**config.mk**
```make
export PLATFORM = ihp-sg13g2
export DESIGN_NAME = addsub_driver
export DESIGN_NICKNAME = d
export VERILOG_FILES = /design/src/rtl/addsub_driver.sv
export SDC_FILE = /design/constraint.sdc
export NUM_CORES = 1
export LEC_CHECK = 0
export BUFFER_PORTS_ARGS = -buffer_cell sg13g2_buf_4
export CORE_MARGIN = 18
export CORE_UTILIZATION = 30
export DETAILED_ROUTE_END_ITERATION = 10
export PLACE_DENSITY = 0.54
export REMOVE_ABC_BUFFERS = 1
export SLEW_MARGIN = 10
export SYNTH_ARGS = -nofsm -noshare
export SYNTH_HDL_FRONTEND = slang
export SYNTH_SLANG_ARGS = --single-unit
```
**constraint.sdc**
```tcl
create_clock -name clk -period 2.5 [get_ports clk]
set_clock_uncertainty 0.15 [all_clocks]
set_input_delay 0.75 -clock clk [delete_from_list [all_inputs] [get_ports clk]]
set_output_delay 0.75 -clock clk [all_outputs]
set_load 0.02 [all_outputs]
```
**src/rtl/addsub_driver.sv**
```systemverilog
// Request/response wrapper around the registered addsub unit: drives operands into it,
// shadows the expected result through the unit latency and queues checked results.
module addsub_driver #(
    parameter int WIDTH = 8,
    parameter int DEPTH = 4
) (
    input  logic             clk,
    input  logic             rst_n,
    input  logic             req_valid,
    output logic             req_ready,
    input  logic [WIDTH-1:0] req_a,
    input  logic [WIDTH-1:0] req_b,
    input  logic             req_add,
    output logic [WIDTH-1:0] drv_dataa,
    output logic [WIDTH-1:0] drv_datab,
    output logic             drv_add_sub,
    input  logic [WIDTH-1:0] unit_result,
    output logic             rsp_valid,
    input  logic             rsp_ready,
    output logic [WIDTH-1:0] rsp_data,
    output logic             rsp_carry,
    output logic             rsp_err,
    output logic             err_sticky
);

    localparam int AW = (DEPTH > 1) ? $clog2(DEPTH) : 1;
    localparam int CW = AW + 1;
    localparam int UW = CW + 1;

    // Handshakes: a transfer happens on a rising edge where valid and ready are both high.
    // req_ready depends only on registered occupancy; rsp_* hold while rsp_valid & !rsp_ready.

    logic             w_accept;
    logic             w_push;
    logic             w_pop;
    logic [WIDTH:0]   w_sum_ext;
    logic [WIDTH:0]   w_dif_ext;
    logic [WIDTH:0]   w_exp_ext;
    logic             w_mismatch;
    logic [UW-1:0]    w_used;

    logic [WIDTH-1:0] r_dataa;
    logic [WIDTH-1:0] r_datab;
    logic             r_add_sub;

    logic             r_s1;
    logic [WIDTH-1:0] r_exp1;
    logic             r_carry1;
    logic             r_s2;
    logic [WIDTH-1:0] r_exp2;
    logic             r_carry2;

    logic [WIDTH-1:0] r_mem_data  [DEPTH];
    logic             r_mem_carry [DEPTH];
    logic             r_mem_err   [DEPTH];
    logic [AW-1:0]    r_wr_ptr;
    logic [AW-1:0]    r_rd_ptr;
    logic [CW-1:0]    r_count;
    logic             r_err_sticky;

    // Borrow of A-B is the top bit of the zero-extended difference.
    assign w_sum_ext  = {1'b0, req_a} + {1'b0, req_b};
    assign w_dif_ext  = {1'b0, req_a} - {1'b0, req_b};
    assign w_exp_ext  = req_add ? w_sum_ext : w_dif_ext;

    assign w_used     = UW'(r_s1) + UW'(r_s2) + UW'(r_count);
    assign req_ready  = (w_used < UW'(DEPTH));

    assign w_accept   = req_valid & req_ready;
    assign w_push     = r_s2;
    assign w_pop      = rsp_valid & rsp_ready;
    assign w_mismatch = (unit_result != r_exp2);

    // Operand registers feeding addsub; they keep their value while idle.
    always_ff @(posedge clk or negedge rst_n) begin
        if (!rst_n) begin
            r_dataa   <= '0;
            r_datab   <= '0;
            r_add_sub <= 1'b0;
        end else if (w_accept) begin
            r_dataa   <= req_a;
            r_datab   <= req_b;
            r_add_sub <= req_add;
        end
    end

    assign drv_dataa   = r_dataa;
    assign drv_datab   = r_datab;
    assign drv_add_sub = r_add_sub;

    // Shadow pipeline tracking the unit's latency with the locally expected answer.
    always_ff @(posedge clk or negedge rst_n) begin
        if (!rst_n) begin
            r_s1     <= 1'b0;
            r_exp1   <= '0;
            r_carry1 <= 1'b0;
            r_s2     <= 1'b0;
            r_exp2   <= '0;
            r_carry2 <= 1'b0;
        end else begin
            r_s1 <= w_accept;
            if (w_accept) begin
                r_exp1   <= w_exp_ext[WIDTH-1:0];
                r_carry1 <= w_exp_ext[WIDTH];
            end
            r_s2 <= r_s1;
            if (r_s1) begin
                r_exp2   <= r_exp1;
                r_carry2 <= r_carry1;
            end
        end
    end

    // Response FIFO storage; credit accounting guarantees a free slot on every push.
    always_ff @(posedge clk or negedge rst_n) begin
        if (!rst_n) begin
            for (int i = 0; i < DEPTH; i++) begin
                r_mem_data[i]  <= '0;
                r_mem_carry[i] <= 1'b0;
                r_mem_err[i]   <= 1'b0;
            end
        end else if (w_push) begin
            r_mem_data[r_wr_ptr]  <= unit_result;
            r_mem_carry[r_wr_ptr] <= r_carry2;
            r_mem_err[r_wr_ptr]   <= w_mismatch;
        end
    end

    always_ff @(posedge clk or negedge rst_n) begin
        if (!rst_n) begin
            r_wr_ptr <= '0;
            r_rd_ptr <= '0;
            r_count  <= '0;
        end else begin
            if (w_push) begin
                r_wr_ptr <= r_wr_ptr + AW'(1);
            end
            if (w_pop) begin
                r_rd_ptr <= r_rd_ptr + AW'(1);
            end
            case ({w_push, w_pop})
                2'b10:   r_count <= r_count + CW'(1);
                2'b01:   r_count <= r_count - CW'(1);
                default: r_count <= r_count;
            endcase
        end
    end

    always_ff @(posedge clk or negedge rst_n) begin
        if (!rst_n) begin
            r_err_sticky <= 1'b0;
        end else if (w_push && w_mismatch) begin
            r_err_sticky <= 1'b1;
        end
    end

    assign err_sticky = r_err_sticky;
    assign rsp_valid  = (r_count != '0);
    assign rsp_data   = rsp_valid ? r_mem_data[r_rd_ptr]  : '0;
    assign rsp_carry  = rsp_valid ? r_mem_carry[r_rd_ptr] : 1'b0;
    assign rsp_err    = rsp_valid ? r_mem_err[r_rd_ptr]   : 1'b0;

endmodule
```
Word level (Yosys, flattened, before mapping)
Cells that the tools add are included.

storage, ports and cells
  output and inout bits = 30
  logic and storage cells = 69
  flip-flop bits (word level) = 85
  input bits = 29

operators by class
  mux-type cells = 21
  reductions and logical operators = 4
  equal/unequal tests = 3
  $add $sub $neg = 8
  bitwise logic cells = 4
  magnitude comparators = 4

operator list
  operator                                                     count
  bitwise mux 32 bit                                           1
  2-to-1 mux 8 bit                                             4
  binary-select mux 8 bit (select 2 bit)                       1
  demux 8 bit (select 2 bit)                                   1
  adder 8 x 8 -> 9 bit                                         1
  2-to-1 mux 9 bit                                             1
  subtractor 8 x 8 -> 9 bit                                    1
  bitwise mux 4 bit                                            2
  inequality test 8 bit                                        1
  2-to-1 mux 1 bit                                             7
  greater-or-equal comparator 3 bit (second input constant)    2
  NOT 2 -> 3 bit                                               2
  case mux 3 bit (2 select lines)                              1
  adder 2 x 1 -> 2 bit (second input constant)                 2
  adder 2 x 3 -> 4 bit                                         1
  binary-select mux 1 bit (select 2 bit)                       2
  less-than comparator 4 x 3 -> 1 bit (second input constant)  1
  adder 3 x 1 -> 3 bit (second input constant)                 1
  less-than comparator 3 x 1 -> 1 bit (second input constant)  1
  nonzero test 3 bit                                           1
  subtractor 3 x 1 -> 3 bit (second input constant)            1
  adder 1 x 1 -> 2 bit                                         1
  bitwise AND 1 bit                                            2
  demux 1 bit (select 2 bit)                                   1
  4 further kinds                                              5

Longest topological paths before layout
Gate-level depths: netlist (run 1).

  depth after elaboration = 6
  gate-level depth with buffers = 10
  depth with buffers taken out = 9

Least setup slack after synthesis (run 1)
Ideal clock, no wire load.

  kind = input to register
  start point = in req_b[0]
  end point = reg r_exp1[7]
  buffers on the path = 1
  slack = 397 ps
  stages = 9
  data required time = 2218 ps
  data arrival time = 1821 ps
  path through = buf_8 > nor4_2 > a21oi_2 > or3_2 > nor2b_1 > xnor2_1 > or2_2 > a21o_1 > nand4_1

between the ends
  word-level cells in the longest chain between the ends = 2

ends and longest elaborated chain
  item                                                                      RTL line  text
  start: declaration                                                        12        input logic [WIDTH-1:0] req_b,
  subtractor 8 x 8 -> 9 bit / adder 8 x 8 -> 9 bit (equally long branches)  63, 62
  2-to-1 mux 9 bit (*)                                                      64        assign w_exp_ext = req_add ? w_sum_ext : w_dif_ext;
  end signal: assignment                                                    103       r_exp1 <= w_exp_ext[WIDTH-1:0];
  end: declaration                                                          47        logic [WIDTH-1:0] r_exp1;

Every way passes the cells marked *; elsewhere a longest branch is shown, timed or not.
A chain may end at the register's enable or synchronous reset.

Final worst setup path (run 1)
  start point = reg r_count[0]
  end point = out rsp_data[5]

between the ends
  word-level cells in the longest chain between the ends = 2

ends and longest elaborated chain
  item                      RTL line  text
  start: declaration        58        logic [CW-1:0] r_count;
  start signal: assignment  142       2'b10: r_count <= r_count + CW'(1);
  start signal: assignment  143       2'b01: r_count <= r_count - CW'(1);
  start signal: assignment  144       default: r_count <= r_count;
  nonzero test 3 bit        158       assign rsp_valid = (r_count != '0);
  2-to-1 mux 8 bit          159       assign rsp_data = rsp_valid ? r_mem_data[r_rd_ptr] : '0;
  end: declaration          20        output logic [WIDTH-1:0] rsp_data,

No other way between the ends.

==> summary.md, run 1 <==
After synthesis the cells add up to 7660 um2. The number of buffers and inverters on the critical path is 2. The critical-path cell with the highest stage delay is dfrbpq_1. For the max-fanout violation count, the log shows 1.

Synthesis instantiated 35 different standard cells from the library. The worst pin sits at a relative slew slack of 80.1%. The total negative slack for setup checks was 0 ns. The final hold violation count was 0. In this run the tool buffered the top-level ports with 58 buffer cells.

The run gives 2 as the clock tree buffer depth. From bottom edge to top edge, the die measures 196 um. For this design the static power due to leakage is 1.07 uW.

For this run, the register share of the synthesized area comes to 54.3%. Based on the critical path, the design can be clocked at up to 0.474 GHz. The worst-margin pin slew came out at 0.499 ns. The tree is rooted in a buf_8.

In the routed design, unresolved DRC markers number 0. The worst path in the final design needs a cycle of 2.11 ns, including I/O delays and setup. The flow inserted 0 tap cells.

In this run, post-CTS repair resized a total of 0 instances. Start-to-end type of the worst setup path: flop to primary output. The top cell family by delay on the critical path is simple AND/OR/NAND/NOR gates. The area of the core region came out at 25300 um2.

VDD sags by at most 4.79 mV. The fraction of final layout cells sized beyond drive strength 1 was 18.9%; the worst hold path depth was 2. The logs give 0.390 ns for the final worst slack and 6850 um for the Metal2 routed wirelength after detailed routing.

The detailed-placement wirelength estimate is 10300 um. Count of final max-slew check failures: 0. Category of the worst setup path capture point: a primary output.

The final layout contains 474 nets. Setup repair after global routing left no endpoint under its margin. In this run, post-CTS hold repair placed 0 buffers. In this run the worst path has a maximum fanout of 8.

Across the run, the number of max-cap violations was 0. The total overflow left after global routing is 0. The top layer used by detailed routing was Metal5.

The clock-pin slew on the worst setup and hold paths works out to 0.03 ns. The first global-routing pass estimated 20800 um of wire. The die covers 38400 um2. The run gives 4 as the number of levels the H-tree was split into.

The yosys synthesis warning count is 1. The tools report the number of cells produced by synthesis as 357. The flow ran to the end, but the final reports show violations.

In the routed layout, each cell is associated on average with a via count of 6.20. TritonCTS built the clock tree. For the number of antenna violations at the first check in global routing, the log shows 0. The number of ports placed on the die boundary is 59, and the largest net degree at the start of global routing is 17.

The number of cells traversed by the worst register-to-register path works out to 9. The floorplan has 42 rows. The via count is 2817. The critical path goes through or3_1 > buf_1 > and2_1 > buf_4. The number of antenna diodes in the final layout is 0.

The tools report the clock buffer count from CTS as 17. The tree built by TritonCTS fans out to 85 sinks. STA classifies the critical path startpoint as a flop.

Critical path's largest stage delay: 0.26 ns. Setup violations remaining at the end of the flow were counted as 0. The synthesized design contains 85 register bits.

For the worst-skew pair, the clock arrives at the later sink with an insertion delay of 0.29 ns. The worst slack after detailed placement came out at 0.150 ns. For the endpoint arrival time on the critical path, the log shows 1.21 ns. The final reports fail on max-fanout violations. The run gives 0 as the post-CTS setup buffer count. The power density of the placed cells is 670 nW/um2, and the overall track demand over capacity in global routing is 4.78%.

The routed length on Metal3 was 6210 um; the number of detailed-route iterations in the first pass was 4. The routed design has 13200 um of wire. The design draws 6260 uW. The iteration-0 DRC count of the detailed router is 96. The count of cell instances traversed by the critical path works out to 4. The initial cell density of the core was 30.3%; the number of nets with antenna violations after routing was 0.

The via count of the first global-routing pass was 3125; the routed length on Metal4 was 86 um. The classification of the worst-slack hold path is flop to flop. Average wire per standard cell: 29.0 um. The worst path required time is 1.60 ns, and the average cell area after synthesis is 21.5 um2. The weighted congestion at the end of routability-driven global placement is 0.499. Compared with the post-synthesis result, the final layout area differs by 22.0%.

In this run the horizontal extent of the chip is 196 um. In the finished design, the share of the clock period the worst path needs comes to 84.4%.
cells in the mapped netlist:
cell type / instances / area share, %
a21o_1: 4 / 0.66
a21oi_1: 10 / 1.2
a21oi_2: 1 / 0.19
a221oi_1: 4 / 0.76
a22oi_1: 3 / 0.42
and2_1: 11 / 1.3
and3_1: 2 / 0.33
and4_1: 3 / 0.57
buf_1: 14 / 1.3
buf_2: 4 / 0.47
buf_4: 1 / 0.19
buf_8: 3 / 0.92
dfrbpq_1: 85 / 54
inv_1: 11 / 0.78
mux2_1: 57 / 13
mux2_2: 1 / 0.26
mux4_1: 10 / 5.0
nand2_1: 24 / 2.3
nand2_2: 1 / 0.14
nand2b_1: 3 / 0.36
nand3_1: 9 / 1.1
nand3b_1: 1 / 0.17
nand4_1: 5 / 0.71
nor2_1: 15 / 1.4
nor2b_1: 4 / 0.47
nor3_1: 5 / 0.59
nor4_2: 1 / 0.28
o21ai_1: 23 / 2.7
or2_1: 2 / 0.24
or2_2: 2 / 0.28
or3_1: 4 / 0.66
or3_2: 1 / 0.19
or4_1: 1 / 0.19
xnor2_1: 26 / 4.9
xor2_1: 6 / 1.1
final cells by class:
| cell class | instances | area, um2 |
|---|---|---|
| Clock buffer | 17 | 749 |
| Fill cell | 1545 | 15900 |
| Multi-Input combinational cell | 239 | 3220 |
| Timing Repair Buffer | 91 | 1100 |
| Clock inverter | 11 | 59.9 |
| Inverter | 11 | 59.9 |
| Sequential cell | 85 | 4160 |
through the flow:
step	std cells	utilization (%)	area, um2	hold slack [ns]
after floorplan	335	-	7440	0.112
after global placement	426	33.8	8540	0.123
after detailed placement	426	33.8	8540	0.127
after CTS	454	37.0	9350	0.135
after global routing	454	37.0	9350	0.150
final	454	37.0	9350	0.131
report_power, final:
part	switching [uW]	internal [uW]	total, uW
sequential	291	2750	3040
combinational	731	1080	1810
clock	444	970	1410
total	1470	4800	6260
logic make-up (layout without fill, tap and decap cells):
group	after synthesis	after routing	synth area share, %
flip-flops	85	85	54.3
multiplexers	68	68	18.7
XOR/XNOR	32	32	6.06
buffers and inverters	33	130	3.69
AND/OR/NAND/NOR	94	94	11.2
AO/OA/AOI/OAI	45	45	5.94
metal layers:
layer	up-vias	GRT usage (%)
Metal1	1513	-
Metal2	1272	11.3
Metal3	30	8.14
Metal4	2	0
Metal5	-	0
placed cells by master, fill, tap and decap left out, types with 5 or more instances in the layout:
cell / n
dfrbpq_1: 85
xor2_1: 6
and2_1: 11
mux2_1: 57
inv_1: 22
a21oi_1: 10
nor2_1: 15
nor3_1: 5
buf_16: 16
nand4_1: 5
nand3_1: 9
buf_1: 29
xnor2_1: 26
mux4_1: 10
o21ai_1: 23
nand2_1: 24
buf_4: 58
registers in the layout, summed over array words and instances (netlist names), 3 cells and up:
name         cells
drv_datab        8
r_mem_carry      4
r_exp2           8
drv_dataa        8
r_exp1           8
r_mem_err        4
r_mem_data      32
r_count          3
worst min-delay path: cells and delay by family (launching register included):
| kind | cells | cell delay (ns) |
|---|---|---|
| DFF | 1 | 0.18 |
| and+or+nand+nor | 1 | 0.04 |
| AOI/OAI and AO/OA | 1 | 0.04 |
path summary, 6_finish.rpt:
kind                       startpoint       endpoint  slack (ns)
max                        r_count[0]    rsp_data[5]        0.39
min                         r_exp1[3]      r_exp1[3]        0.13
min in group asynchronous       rst_n  r_mem_data[1]        0.51
max reg2reg                      r_s2      r_exp1[7]        0.80
max in group asynchronous       rst_n      r_exp1[6]        1.16
min reg2reg                 r_exp1[3]      r_exp1[3]        0.13
(Power assumes the default switching activity.)
==> run 2: changes to the inputs <==
clock period = 2.2 ns   (was 2.5 ns; I/O delays follow)
==> run 2 against run 1 <==
Against the previous run: the flow still finishes with violations (max-fanout violations); critical path depth stayed put; highest routed layer is now Metal4; via count shrank 1.1%; worst setup slack got worse by 0.22 ns; cell count is 0.44% higher; critical path type unchanged; global-route usage up 0.073 points; first-iteration DRC count fell by 32%; sequential cell count is the same.
==> summary.md, run 2 (same netlist as run 1, synthesis figures left out) <==
The run finished, with violations left. The checks that failed: max-fanout violations. The number of flip-flops in the largest register works out to 32. In this run the most critical hold path is launched from r_exp1[3]. Of the total power, combinational logic draws 29.1%.

The worst hold path terminates at r_exp1[3]. The signed area change from the synthesized netlist to the final layout came out at 22.3%. The source-to-sink clock delay at the later pin of the worst-skew pair was 0.30 ns; the global-route wire length before repair was 21300 um. Walking the worst path, the cells encountered are buf_8 > mux4_1 > and2_1 > buf_4. Setup violations remaining at the end of the flow were counted as 0.

Detailed routing placed a total of 6250 um of wire on Metal3. The die covers 38400 um2. The final layout contains routed wiring with a total length of 13200 um.

The tools report the via count of the first global-routing pass as 3210. For the overall track demand over capacity in global routing, the log shows 4.86%. The worst ir drop on vdd was 8.80 mV; the number of sinks driven by the clock tree was 85.

The count of final max-slew check failures came out at 0. The worst path needs 2.03 ns of the cycle, external delays included. The remaining global-route overflow is 0. The register with the most flip-flops in the final layout is r_mem_data. The final period utilization works out to 92.3%. The logs give 2 for the clock tree buffer depth and 42 for the number of standard-cell rows in the floorplan. Data arrives at the worst endpoint at 1.22 ns.

TritonCTS built the clock tree. At the end of the flow the core is filled with cells to 37.0%. Of all nets on the critical path, the largest fanout is 7. The clock-pin slew on the worst setup and hold paths is 0.03 ns, and the fraction of final layout cells sized beyond drive strength 1 is 19.5%. For the max-fanout violation count, the log shows 1.

For the via count, the log shows 2786. Final hold analysis gives a worst-case slack of 0.133 ns. The kind of cell with the highest combined delay along the critical path is flip-flops.

In this run the critical register-to-register path is launched from r_s2. Final hold violation count: 0. Tap insertion was completed with 0 tapcells. The power density of the placed cells is 761 nW/um2, and the number of detailed-route iterations in the first pass is 4. In this run, post-CTS repair resized a total of 0 instances. For this block, wires on Metal2 add up to 6940 um.

The classification of the worst-slack hold path is flop to flop. The die width is 196 um. The launch point of the critical path was r_rd_ptr[0].

After detailed routing, the number of remaining DRC violations is 0. The floorplan die height was 196 um; the worst-case register-to-register setup slack was 0.56 ns. For the number of antenna violations at the first check in global routing, the log shows 0.

The number of diodes added for antenna fixing was 0; the clock network fraction of design power was 22.6%. Average vias per placed instance: 6.11. The worst setup path is of the flop to primary output kind. Category of the worst setup path capture point: a primary output. The top cell types in the final layout, fill and taps aside, are dfrbpq_1 (85), buf_4 (58), mux2_1 (57).

For this block, the initial DRC count from the detailed router was 65. In this run the power spent charging and discharging nets is 1680 uW. The tools report the worst path required time as 1.39 ns.

The largest net degree at the start of global routing was 17; the part of the power in registers was 48.3%. The maximum achievable frequency came out at 0.492 GHz. The net count of the finished layout is 476. The tree is rooted in a buf_8. The initial utilization of the core area, before any placement, comes to 30.3%. Leading cell type in the layout, fill and taps excluded: dfrbpq_1. The endpoint of the lowest-slack register-to-register path was drv_datab[5].

For the clock buffer count from CTS, the log shows 17. The number of cells on the worst reg-to-reg path is 7. Detailed routing placed a total of 16 um of wire on Metal4. The fraction of power spent switching nets is 23.5%, and the critical path's largest stage delay is 0.34 ns.

The congestion estimate from routability-driven global placement came to 0.499. The logs give 10200 um for the detailed-placement wirelength estimate and 0 for the reported max-cap violation count. Setup repair after global routing left no endpoint under its margin. The average wire per standard cell works out to 29.0 um. The tools report the hold buffer count at CTS as 0.

The internal power is 5460 uW, and the worst-margin pin slew is 0.366 ns. Number of nets with antenna violations after routing: 0. The run gives 4 as the number of levels the H-tree was split into. The area of the core region came out at 25300 um2.

The leakage power summed over all cells is 1.06 uW, and the worst hold path depth is 2. Headroom to the max-slew limit came out at 85.4%. The number of setup buffers added after CTS is 0. The number of buffers and inverters on the critical path is 2. The worst setup path is launched from a flop. For this design, the slowest cell found on the critical path is dfrbpq_1.

The final total power was 7140 uW; the number of port buffers was 58. 59 I/O pins were placed.
[run 2: cell count changes in the layout (fill, tap and decap cells not counted), sizes merged]
cell,before,now
buf,108,110
[run 2: power groups by stage]
stage	combinational, uW	clock (uW)	sequential, uW
detailed placement	2120	0	3470
global placement	2100	0	3450
CTS	2120	1650	3460
finish	2080	1610	3440
floorplan	1250	0	3490
global route	2270	1700	3530
[run 2: per-layer routing]
metal,GRT usage [%],share of wire [%]
Metal2,11.4,53
Metal5,0,0
Metal4,0,0.12
Metal3,8.37,47
[run 2: worst register-to-register path, stage delays in order (launching register included)]
cell,delay (ns)
dfrbpq_1,0.26
inv_1,0.13
o21ai_1,0.14
a21oi_1,0.11
nand2_1,0.12
buf_1,0.21
buf_1,0.21
mux2_1,0.20
[run 2: final cells by class]
class                           instances  area [um2]
Clock buffer                           17         749
Clock inverter                         11        59.9
Sequential cell                        85        4160
Multi-Input combinational cell        239        3220
Inverter                               11        59.9
Fill cell                            1557       15900
Timing Repair Buffer                   93        1120
[run 2: metrics by stage]
step                setup TNS, ns  cells  area [um2]  worst slack [ns]
finish                          0    456        9370             0.169
global route                    0    456        9370            0.0610
CTS                             0    456        9370             0.121
detailed placement              0    428        8560           0.00102
global placement                0    428        8560            0.0612
floorplan                  -0.165    335        7440            -0.137
[run 2: worst max-delay path by stage]
stage	to	slack (ns)	cells past startpoint
6_report	rsp_data[5]	0.17	4
5_1_grt	rsp_data[5]	0.06	4
4_1_cts	rsp_data[5]	0.12	4
3_5_place_dp	r_exp1[7]	0.001	9
3_3_place_gp	r_exp1[7]	0.06	9
2_1_floorplan	r_exp1[7]	-0.14	9
==> run 3: changes to the inputs <==
CELL_PAD_IN_SITES_DETAIL_PLACEMENT = 0   (was unset)
CELL_PAD_IN_SITES_GLOBAL_PLACEMENT = 2   (was unset)
PLACE_DENSITY = 0.69   (was 0.54)
==> run 3 against run 2 <==
Against the previous run: the flow still finishes with violations (max-fanout violations); first-iteration DRC count up 46%; sequential power about the same; critical endpoint is now rsp_data[6]; critical path depth unchanged; via count up 1.7%.
==> summary.md, run 3 (same netlist as run 1, synthesis figures left out) <==
The final layout net count came out at 476. The critical path's largest stage delay was 0.34 ns. For the routed length on Metal3, the log shows 6300 um. The final period utilization was 94.4%; the number of design rule violations left after detail routing was 0. The library cells used most frequently in the layout, excluding fill and tap cells, are dfrbpq_1 (85), buf_4 (60), mux2_1 (57). Summing internal, switching and leakage power gives 7120 uW.

The classification of the worst-slack hold path was flop to flop. For this design the ratio of total power to cell area is 760 nW/um2. The average vias per placed instance works out to 6.21. The critical-path cell with the highest stage delay was dfrbpq_1. The leakage power summed over all cells came out at 1.07 uW. Of all nets on the critical path, the largest fanout is 7.

Counting stages on the worst path, the most repeated cell is buf_4. Setup violations remaining at the end of the flow were counted as 0. The number of hold buffers added after CTS was 0. The number of port buffers is 58, and the fraction of final layout cells sized beyond drive strength 1 is 19.1%. At the worst endpoint, the arrival time is 1.27 ns.

The number of antenna violations at the first check in global routing came out at 0. Post-placement cell count: 428. The finished layout holds 456 standard cells, fillers aside. The die area was 38400 um2; the combined area of the multi-input logic cells was 3220 um2. Count of final max-slew check failures: 0. The library cell used most frequently in the layout, excluding fill and tap cells, is dfrbpq_1. Pin placement for this block handled 59 I/O pins.

The source of the worst hold timing path is r_exp1[6]. For the clock buffer count from CTS, the log shows 17. The capture endpoint of the worst hold path is r_exp1[6].

The startpoint kind of the worst setup timing path is a flop. After detailed routing, the average wire length per cell comes to 29.3 um. More flip-flops sit in one register than any other, and that register is r_mem_data. In this run, the number of DRC markers left after iteration 0 of detailed routing was 95. The register cell area after layout was 4160 um2.

The tightest hold path in the finished design has a slack of 0.133 ns. The post-CTS setup buffer count is 0, and the number of detailed-route iterations in the first pass is 4. The worst-margin pin slew is 0.542 ns. The worst hold path depth is 2.

The first global-routing pass estimated 21200 um of wire. Across the run, the number of max-cap violations was 0. The number of levels the H-tree was split into came out at 4.

The number of flip-flops in the largest register was 32. The detailed router put a total of 7060 um of wire on Metal2. Number of standard-cell rows in the floorplan: 42. The core region is 25300 um2. The signal on the critical path passes through buf_4 > mux4_1 > and2_1 > buf_4. The post-CTS resize count was 0. The critical path in this run is classified as flop to primary output. The max-fanout violation count came out at 1.

The die is 196 um tall. The number of buffers and inverters on the critical path is 2. Entering global routing, the biggest net connects 17 pins. Setup slack on the worst reg-to-reg path comes out at 0.50 ns.

The worst ir drop on vdd came out at 4.99 mV. The die width was 196 um; the number of sinks driven by the clock tree was 85. The area growth from synthesis to layout is 22.2%. For the number of diodes added for antenna fixing, the log shows 0. The worst path required time is 1.39 ns. The clock-pin slew on the worst setup and hold paths is 0.03 ns. The flow ran to the end, but the final reports show violations. Counting the fill cells in the layout gives 1556. Endpoint of the lowest-slack register-to-register path: r_exp1[7].

Summed over all nets, wire length on Metal4 after detailed routing comes to 25 um. For this floorplan the total number of well-tap instances is 0. Weighted congestion at the end of routability-driven global placement: 0.511.

In this design, the largest share of critical-path delay is due to flip-flops. The total overflow left after global routing is 0. The clock period could shrink to 2.08 ns. For the source-to-sink clock delay at the later pin of the worst-skew pair, the log shows 0.29 ns. The final hold violation count was 0. The checks that failed: max-fanout violations. Clock tree synthesis selected as its root buffer the cell buf_8.

The clock passes through at most 2 buffers. Detailed placement finished with a half-perimeter wire length of 10600 um. The count of cell instances traversed by the critical path was 4.

TritonCTS built the clock tree. The via count of the first global-routing pass came out at 3147. Once the floorplan was initialized, standard cells occupied 30.3% of the core.

Once detail routing completed, the nets flagged for antenna violations numbered 0. Across every metal layer, demand over resource in global routing totals 4.85%. The maximum achievable frequency was 0.481 GHz. Setup repair after global routing left no endpoint under its margin. In this run the tightest slew margin relative to its limit is 78.4%. The critical register-to-register path startpoint is r_s2.

The number of cells traversed by the worst register-to-register path was 9. The via count was 2832; the final wirelength was 13400 um. STA classifies the critical path endpoint as a primary output.
-- run 3: cell types whose count changed in the layout (fill, tap and decap cells not counted) --
| cell | change |
|---|---|
| buf_2 | -3 |
| buf_1 | +2 |
| buf_4 | +2 |
| buf_8 | -1 |
-- run 3: per-layer routing --
| layer | part of all wire (%) | GRT usage [%] |
|---|---|---|
| Metal2 | 53 | 11.4 |
| Metal3 | 47 | 8.31 |
| Metal5 | 0 | 0 |
| Metal4 | 0.19 | 0 |
-- run 3: final cells by class --
cell class | count | area share (%)
Multi-Input combinational cell | 239 | 34.3
Timing Repair Buffer | 93 | 11.9
Sequential cell | 85 | 44.5
Clock inverter | 11 | 0.639
Clock buffer | 17 | 8.00
Inverter | 11 | 0.639
-- run 3: power by group --
part / internal, uW / total, uW / switching (uW)
Combinational: 1230 / 2070 / 843
Clock: 1100 / 1600 / 495
Sequential: 3120 / 3450 / 331
-- run 3: through the flow --
| stage | area, um2 | TNS (ns) | worst slack (ns) | util, % |
|---|---|---|---|---|
| 2_1_floorplan | 7440 | -0.165 | -0.137 | - |
| 3_3_place_gp | 8560 | 0 | 0.0630 | 33.8 |
| 3_5_place_dp | 8560 | 0 | 0.0250 | 33.8 |
| 4_1_cts | 9370 | 0 | 0.0729 | 37.0 |
| 5_1_grt | 9370 | 0 | 0.0150 | 37.0 |
| 6_report | 9370 | 0 | 0.122 | 37.0 |
-- run 3: worst max path at each step --
stage,end,slack [ns],from
finish,rsp_data[6],0.12,r_rd_ptr[0]
global route,rsp_err,0.02,r_count[0]
CTS,rsp_data[6],0.07,r_rd_ptr[0]
detailed placement,r_exp1[7],0.03,req_b[1]
global placement,r_carry1,0.06,req_b[1]
floorplan,r_exp1[7],-0.14,r_s1
-- run 3: tightest hold or removal path, cell delays in order, from the launching register on --
cell and delay [ns]:
dfrbpq_1 0.18, nand2_1 0.04, o21ai_1 0.04
